**src/rtl/mem_bus_ctrl.sv**
```systemverilog
// Memory bus controller: turns MemRead/MemWrite into one bus_req/bus_ack handshake and
// returns a one-cycle MemReady pulse. Define MEM_TIMEOUT_EN to abort transfers that are never acknowledged.
module mem_bus_ctrl #(
  parameter int ADDR_W  = 16,
  parameter int DATA_W  = 16,
  parameter int TIMEOUT = 8
) (
  input  logic              CLK,
  input  logic              Reset,
  input  logic              MemRead,
  input  logic              MemWrite,
  input  logic [ADDR_W-1:0] Addr,
  input  logic [DATA_W-1:0] WrData,
  output logic [DATA_W-1:0] RdData,
  output logic              MemReady,
  output logic              MemErr,
  output logic              Busy,
  output logic              bus_req,
  output logic              bus_we,
  output logic [ADDR_W-1:0] bus_addr,
  output logic [DATA_W-1:0] bus_wdata,
  input  logic [DATA_W-1:0] bus_rdata,
  input  logic              bus_ack
);

  if (TIMEOUT < 1 || TIMEOUT > 255) begin : g_bad_timeout
    $error("mem_bus_ctrl: TIMEOUT must lie in 1..255");
  end

  typedef enum logic [1:0] {
    IDLE  = 2'd0,
    BUSY  = 2'd1,
    DONE  = 2'd2,
    ABORT = 2'd3
  } state_t;

  state_t              state_q, state_d;
  logic                bus_req_q, bus_req_d;
  logic                bus_we_q, bus_we_d;
  logic [ADDR_W-1:0]   bus_addr_q, bus_addr_d;
  logic [DATA_W-1:0]   bus_wdata_q, bus_wdata_d;
  logic [DATA_W-1:0]   rd_data_q, rd_data_d;
  logic                mem_ready_q, mem_ready_d;

`ifdef MEM_TIMEOUT_EN
  localparam logic [7:0] TIMEOUT_C = 8'(TIMEOUT);
  logic [7:0]          wait_cnt_q, wait_cnt_d;
  logic                mem_err_q, mem_err_d;
`endif

  always_comb begin
    state_d     = state_q;
    bus_req_d   = bus_req_q;
    bus_we_d    = bus_we_q;
    bus_addr_d  = bus_addr_q;
    bus_wdata_d = bus_wdata_q;
    rd_data_d   = rd_data_q;
    mem_ready_d = 1'b0;
`ifdef MEM_TIMEOUT_EN
    wait_cnt_d  = wait_cnt_q;
    mem_err_d   = 1'b0;
`endif

    unique case (state_q)
      IDLE: begin
        // A simultaneous read+write request is a write because bus_we takes MemWrite.
        if (MemRead || MemWrite) begin
          state_d     = BUSY;
          bus_req_d   = 1'b1;
          bus_we_d    = MemWrite;
          bus_addr_d  = Addr;
          bus_wdata_d = WrData;
`ifdef MEM_TIMEOUT_EN
          wait_cnt_d  = 8'd0;
`endif
        end
      end

      BUSY: begin
        // bus_ack is checked first so it beats a timeout that expires in the same cycle.
        if (bus_ack) begin
          state_d     = DONE;
          bus_req_d   = 1'b0;
          mem_ready_d = 1'b1;
          if (!bus_we_q) begin
            rd_data_d = bus_rdata;
          end
        end
`ifdef MEM_TIMEOUT_EN
        else if (wait_cnt_q + 8'd1 == TIMEOUT_C) begin
          state_d     = ABORT;
          bus_req_d   = 1'b0;
          mem_ready_d = 1'b1;
          mem_err_d   = 1'b1;
          wait_cnt_d  = wait_cnt_q + 8'd1;
        end else begin
          wait_cnt_d  = wait_cnt_q + 8'd1;
        end
`endif
      end

      // Requests seen here are dropped; the requester must hold them into IDLE.
      DONE:    state_d = IDLE;
      ABORT:   state_d = IDLE;
      default: state_d = IDLE;
    endcase
  end

  always_ff @(posedge CLK or posedge Reset) begin
    if (Reset) begin
      state_q     <= IDLE;
      bus_req_q   <= 1'b0;
      bus_we_q    <= 1'b0;
      bus_addr_q  <= '0;
      bus_wdata_q <= '0;
      rd_data_q   <= '0;
      mem_ready_q <= 1'b0;
`ifdef MEM_TIMEOUT_EN
      wait_cnt_q  <= 8'd0;
      mem_err_q   <= 1'b0;
`endif
    end else begin
      state_q     <= state_d;
      bus_req_q   <= bus_req_d;
      bus_we_q    <= bus_we_d;
      bus_addr_q  <= bus_addr_d;
      bus_wdata_q <= bus_wdata_d;
      rd_data_q   <= rd_data_d;
      mem_ready_q <= mem_ready_d;
`ifdef MEM_TIMEOUT_EN
      wait_cnt_q  <= wait_cnt_d;
      mem_err_q   <= mem_err_d;
`endif
    end
  end

  assign Busy      = (state_q != IDLE);
  assign bus_req   = bus_req_q;
  assign bus_we    = bus_we_q;
  assign bus_addr  = bus_addr_q;
  assign bus_wdata = bus_wdata_q;
  assign RdData    = rd_data_q;
  assign MemReady  = mem_ready_q;

`ifdef MEM_TIMEOUT_EN
  assign MemErr = mem_err_q;
`else
  assign MemErr = 1'b0;
`endif

endmodule

```
**config.mk**
```make
export PLATFORM = asap7
export DESIGN_NAME = mem_bus_ctrl
export DESIGN_NICKNAME = d
export VERILOG_FILES = /design/src/rtl/mem_bus_ctrl.sv
export SDC_FILE = /design/constraint.sdc
export NUM_CORES = 1
export LEC_CHECK = 0
export BUFFER_PORTS_ARGS = -buffer_cell BUFx4_ASAP7_75t_R
export CORE_ASPECT_RATIO = 1.4
export CORE_MARGIN = 1
export CORE_UTILIZATION = 47
export CORNER = BC
export CTS_CLUSTER_DIAMETER = 40
export DETAILED_ROUTE_END_ITERATION = 10
export PLACE_DENSITY_LB_ADDON = 0.25
export SKIP_LAST_GASP = 1
export SLEW_MARGIN = 25
export SYNTH_ARGS = -nofsm -noshare
export SYNTH_HDL_FRONTEND = slang
export SYNTH_SLANG_ARGS = --single-unit
export TNS_END_PERCENT = 100
```
**constraint.sdc**
```tcl
# times in ps, capacitances in fF
create_clock -name CLK -period 310 [get_ports CLK]
set_input_delay 15.5 -clock CLK [delete_from_list [all_inputs] [get_ports CLK]]
set_output_delay 15.5 -clock CLK [all_outputs]
set_load 1 [all_outputs]
```
==> run_results.csv, run 1 <==
group,metric,value,unit
critical_path,cp-end-kind,"flip-flop",
die,core-area,71.7,sq um
global_route,grt_util_all_layers,8.72,%
yosys,ys_top_cells_by_count,"INVx1 (55), DFFASRHQNx1 (53), OA21x2 (50)",
cts,cts_tree,"built",
critical_path,cp_data_required_time,350,ps
place,place_ws,115,ps
critical_path,cp_data_arrival_time,246,ps
yosys,synth.most_common_cell,"INVx1",
yosys,yosys.area_share.simple,14.8,%
power,ir_drop,0.00519,V
routing,first_iter_violations,52,
routing,wl_m4,87,microns
place,dp_hpwl,561,microns
layout,stdcell_count,527,
yosys,synth_top_cells_by_area,"DFFASRHQNx1 (58%), OA21x2 (15%), OR2x2 (7.6%)",
timing,setup-tns-final,0,ps
yosys,synth_flop_cell,"DFFASRHQNx1",
layout,drive_above_1_share,59.2,%
critical_path,critPathKind,"flip-flop to flip-flop",
yosys,synth-xor-area-share,0,%
timing,tightest_slew,168,ps
yosys,synth_adder_area_share,0,%
power,p_leak,28.5,nW
cts,cts_made_buffers,5,
critical_path,timing.rr.start,"state_q[0]$_DFFE_PP0P_",
yosys,ys_warn_count,1,
critical_path,cp_slowest_stage_delay,69,ps
global_route,grt_pass1_wl,1.26,mm
yosys,synth_seq_cells,53,
critical_path,cp_cell_sequence,"AND2x2, OAI21x1, OA21x2",
power,cellPowerDensity,24200,mW/mm^2
routing,dr.max_layer_used,"M5",
routing,route.layer.m2.wl,254,microns
timing,period_share,66.4,%
timing,setup_viol,0,
layout,seq_area,20.1,sq um
die,die-height,12.1,microns
routing,avgViaCountPerCell,5.34,
place,placed_area,48.7,sq um
timing,max_clock_freq,4.86,GHz
routing,dr.pass1.iters,3,
critical_path,worstSetupStartpointType,"flip-flop",
cts,clock_tree.buffer_depth,2,
global_route,grt_pass1_vias,2837,
timing,setup_ws,104,ps
routing,routedWlPerCell,1.55,microns
routing,drcViolationCount,0,
cts,clk_pin_slew,32,ps
timing,final.setup_skew,4.38,ps
run,maxCapViolations,0,
yosys,ys_types,20,
layout,final_core_util,75.4,%
critical_path,critPathLaunch,"state_q[0]$_DFFE_PP0P_",
place,gp_congestion,0.551,
layout,multi_input_area,10.8,sq um
yosys,async_flop_share,100,%
timing,report.final.slew_viol_count,0,
global_route,grt_max_degree,54,
die,start_util,48.2,%
die,io_pins,106,
cts,insertion_delay,43,ps
min_path,hold_class,"input pin to async pin",
critical_path,critPathMaxFanout,32,
cts,clock_sinks,53,
critical_path,critPathSlowestCell,"DFFASRHQNx1",
global_route,grt-ovfl-total,0,
yosys,syn_inst,232,
layout,fillerInstances,351,
layout,fin_nets,505,
cts,root_buffer,"BUFx2",
routing,num_vias,2814,
routing,m3RoutedLength,426,microns
cts,htree_levels,2,
timing,period_minus_slack,206,ps
place,post-place-cells,452,
die,row_count,37,
yosys,ys_seq_area_share,58.1,%
critical_path,crit_family,"compound AO/OA/AOI/OAI gates",
yosys,synth_comb_area_leader,"compound AO/OA/AOI/OAI gates",
routing,drt_wl_total,816,microns
critical_path,critPathBufInv,0,
place,io_buffers,104,
yosys,yosysTopAreaCell,"DFFASRHQNx1",
timing,rsz0062_at_grt,"no",
outcome,status,"finished, final reports clean",
timing,finalHoldViolCount,0,
die,die_w,9.25,microns
layout,syn2layout_area_growth,56.6,%
yosys,syn_area_per_cell,0.149,sq um
yosys,synth_top_area_share,58.1,%
yosys,synth_compound_area_share,16.6,%
yosys,netlist_area,34.6,sq um
die,die_area,112,sq um
timing,relSlewSlack,47.5,%
routing,ant_nets,0,
layout,antennaDiodeCount,0,
layout,finalInstanceArea,54.1,sq um
[stage by stage]
stage / power [mW] / hold WS (ps)
3_5_place_dp: 1.19 / 37.4
4_1_cts: 1.30 / 0.166
6_report: 1.31 / 5.69
5_1_grt: 1.36 / 3.35
2_1_floorplan: 0.920 / 18.4
3_3_place_gp: 1.18 / 37.3
[timing repair]
| item | in CTS | in global routing |
|---|---|---|
| hold endpoints to repair | 34 | 32 |
| hold buffers | 35 | 32 |
| gates resized for setup | 0 | 0 |
| setup buffers | 0 | 0 |
[power by group]
group	leakage [nW]	switching (mW)	internal (mW)
Clock	0.348	0.0775	0.0343
Sequential	6.48	0.0459	0.449
Combinational	21.7	0.260	0.442
[cell families (layout without fill, tap and decap cells)]
family	count (synthesis)	in the layout
other	2	54
buffers and inverters	67	236
AO/OA/AOI/OAI	56	56
AND/OR/NAND/NOR	54	54
flip-flops	53	53
[final cells by class]
cell class                      count  share of cell area [%]
Timing Repair Buffer              173                    29.0
Tap cell                           74                    3.99
Multi-Input combinational cell    110                    20.0
Inverter                           55                    4.45
Tie cell                           54                    4.36
Sequential cell                    53                    37.1
Clock buffer                        8                    1.08
[flip-flops by register name (all words and copies together) (netlist names)]
name       cells
MemReady       1
RdData        16
bus_addr      16
bus_req        1
bus_wdata     16
bus_we         1
state_q        2
[layout by cell type, fill, tap and decap left out]
cell	netlist	routed
TIEHIx1	1	53
OR4x1	16	16
OAI21x1	1	1
OA211x2	2	2
TIELOx1	1	1
OA21x2	50	50
BUFx3	2	2
AOI21x1	1	1
DFFASRHQNx1	53	53
OR2x2	30	30
OR2x4	2	2
AND4x2	1	1
AND2x2	1	1
OR3x1	1	1
AO21x1	2	2
BUFx4	0	104
INVx1	55	55
NOR2x1	2	2
BUFx2	7	75
NAND2x2	1	1
[path summary, 6_finish.rpt]
check	endpoint	slack, ps	depth (start not counted)
worst max-delay path	bus_addr[6]$_DFFE_PP0P_	104	3
worst min-delay path	RdData[1]$_DFFE_PP0P_	6	3
worst max register to register	bus_addr[6]$_DFFE_PP0P_	104	3
worst min register to register	RdData[5]$_DFFE_PP0P_	50	2
max in group asynchronous	bus_wdata[15]$_DFFE_PP0P_	263	3
min in group CLK	bus_we$_DFFE_PP0P_	9	4
[routing by layer]
metal	up-vias	track usage, %
M4	63	4.61
M3	188	18.3
M5	0	4.41
M2	1458	15.6
M1	1105	-
M7	-	0
M6	0	0
[tightest hold or removal path: cells and delay by family]
kind / cells / cell delay, ps
buf+inv: 3 / 65
(Power assumes the default switching activity.)
==> run 2: changes to the inputs <==
clock period = 200 ps   (was 310 ps; I/O delays follow)
==> run 2 against run 1 <==
  * First-iteration DRC count down 46%
  * Setup slack worse by 97 ps
  * Critical endpoint is now bus_wdata[4]$_DFFE_PP0P_
  * Clock power increased by 110%
  * Combinational power up 55%
  * Critical path depth did not move
  * Sequential share of layout area is 0.41 points lower
  * Non-clock buffer count grew 3
  * Wire length down 0.61%
  * Sequential power grew 54%
  * Flip-flop and latch count stayed put
  * Global-route usage increased by 0.57 points
  * Worst hold slack got worse by 2.4 ps
  * Largest cell class unchanged
==> run_results.csv, run 2 (synthesis results as in run 1) <==
group,metric,value,unit
outcome,status,"finished, final reports clean",
critical_path,cp_data_required_time,240,ps
power,p_sw,0.596,mW
critical_path,r2r_cells,3,
critical_path,critPathMaxFanout,32,
critical_path,reg2reg_to,"bus_wdata[4]$_DFFE_PP0P_",
global_route,grt_max_degree,54,
min_path,min_from,"MemRead",
layout,final_cell_mix,"BUFx4 (104), BUFx2 (74), INVx1 (55)",
die,row_count,37,
routing,dr.pass1.iters,2,
routing,first_iter_violations,28,
routing,drt_wl_total,811,microns
die,start_util,48.2,%
routing,m3RoutedLength,420,microns
die,die_area,112,sq um
routing,avgViaCountPerCell,5.32,
cts,htree_levels,2,
power,p_int,1.50,mW
power,p_comb_share,52.3,%
timing,period_share,96.4,%
critical_path,cp_data_arrival_time,233,ps
critical_path,timing.rr.start,"state_q[1]$_DFFE_PP0P_",
layout,fin_nets,508,
place,dp_hpwl,545,microns
power,p_sw_share,28.5,%
critical_path,critPathKind,"flip-flop to flip-flop",
timing,relSlewSlack,46.8,%
timing,rsz0062_at_grt,"no",
cts,root_buffer,"BUFx2",
cts,cts_made_buffers,5,
critical_path,cp-end-kind,"flip-flop",
timing,finalHoldViolCount,0,
critical_path,worstSetupStartpointType,"flip-flop",
place,io_buffers,104,
critical_path,rrSetupSlack,7,ps
global_route,grt_pass1_wl,1.33,mm
timing,final.setup_skew,3.98,ps
timing,setup_viol,0,
global_route,grt-ovfl-total,0,
power,total_power,2.09,mW
critical_path,crit_end,"bus_wdata[4]$_DFFE_PP0P_",
timing,setup-tns-final,0,ps
timing,tightest_slew,170,ps
routing,routedWlPerCell,1.53,microns
global_route,grt_pass1_vias,2947,
routing,ant_nets,0,
timing,max_clock_freq,5.19,GHz
timing,report.final.slew_viol_count,0,
routing,drcViolationCount,0,
power,p_leak,29.0,nW
power,clkPwrFrac,11.3,%
die,die_w,9.25,microns
power,cellPowerDensity,38300,mW/mm^2
cts,cts_tree,"built",
layout,drive_above_1_share,59.4,%
critical_path,critPathLaunch,"state_q[1]$_DFFE_PP0P_",
min_path,hold_class,"input pin to flip-flop",
layout,mostFrequentLayoutCell,"BUFx4",
routing,wl_m4,77,microns
global_route,grt_util_all_layers,9.29,%
run,maxCapViolations,0,
die,io_pins,106,
die,core-area,71.7,sq um
die,die-height,12.1,microns
cts,insertion_delay,42,ps
cts,clock_sinks,53,
layout,syn2layout_area_growth,58.4,%
power,pwr-share-seq,36.4,%
layout,fillerInstances,335,
power,ir_drop,0.00762,V
place,gp_congestion,0.561,
timing,period_minus_slack,193,ps
layout,antennaDiodeCount,0,
cts,cts.repair.resized,0,
routing,num_vias,2819,
cts,clock_tree.buffer_depth,2,
cts,clk_pin_slew,33,ps
routing,route.layer.m2.wl,256,microns
[run 2: cell count changes in the layout (fill, tap and decap cells not counted)]
cell    before  now
BUFx8        0    2
BUFx12       0    1
BUFx3        2    3
BUFx2       75   74
[run 2: how the worst min path moves through the flow]
stage,to,slack (ps),cells after the start
CTS,bus_we$_DFFE_PP0P_,2,4
global placement,bus_wdata[5]$_DFFE_PP0P_,32,2
detailed placement,bus_wdata[2]$_DFFE_PP0P_,32,2
finish,bus_we$_DFFE_PP0P_,3,4
floorplan,bus_we$_DFFE_PP0P_,13,1
global route,bus_we$_DFFE_PP0P_,0.8,4
[run 2: per-stage QoR]
| step | util, % | hold WS, ps | setup WS, ps | instances | instance area [sq um] |
|---|---|---|---|---|---|
| global route | 76.3 | 0.753 | 2.95 | 530 | 54.7 |
| global placement | 67.9 | 31.8 | 18.9 | 453 | 48.7 |
| floorplan | - | 12.9 | 52.0 | 284 | 36.8 |
| detailed placement | 67.9 | 31.8 | 17.1 | 453 | 48.7 |
| CTS | 76.2 | 1.86 | 10.8 | 529 | 54.6 |
| finish | 76.3 | 3.34 | 7.19 | 530 | 54.7 |
[run 2: critical path, cell delays in order (launching register included)]
cell and delay, ps:
DFFASRHQNx1 60, AND2x2 24, OAI21x1 56, OA21x2 38
[run 2: what timing repair did]
item / CTS / global route
hold buffers: 68 / 1
setup buffers: 0 / 0
endpoints found under the hold margin: 34 / 1
[run 2: cell type report]
type	count	area (sq um)	share of cell area [%]
Multi-Input combinational cell	110	10.8	19.8
Timing Repair Buffer	176	15.9	29.1
Sequential cell	53	20.1	36.7
Tap cell	74	2.16	3.94
Tie cell	54	2.36	4.32
Clock buffer	8	0.948	1.73
Inverter	55	2.41	4.40
[run 2: power by group through the flow]
| stage | logic (mW) | clock network [mW] | registers (mW) |
|---|---|---|---|
| after floorplan | 0.656 | 0 | 0.769 |
| after global placement | 1.05 | 0 | 0.773 |
| after detailed placement | 1.06 | 0 | 0.775 |
| after CTS | 1.10 | 0.238 | 0.763 |
| after global routing | 1.15 | 0.249 | 0.774 |
| final | 1.09 | 0.237 | 0.763 |
[run 2: metal layers]
metal	GRT usage, %	vias to the layer above	share of wire, %
M7	0	-	0
M6	0	0	0
M5	4.23	0	7.0
M4	4.29	63	9.5
M3	20.0	171	52
M2	17.0	1474	32
M1	-	1111	-
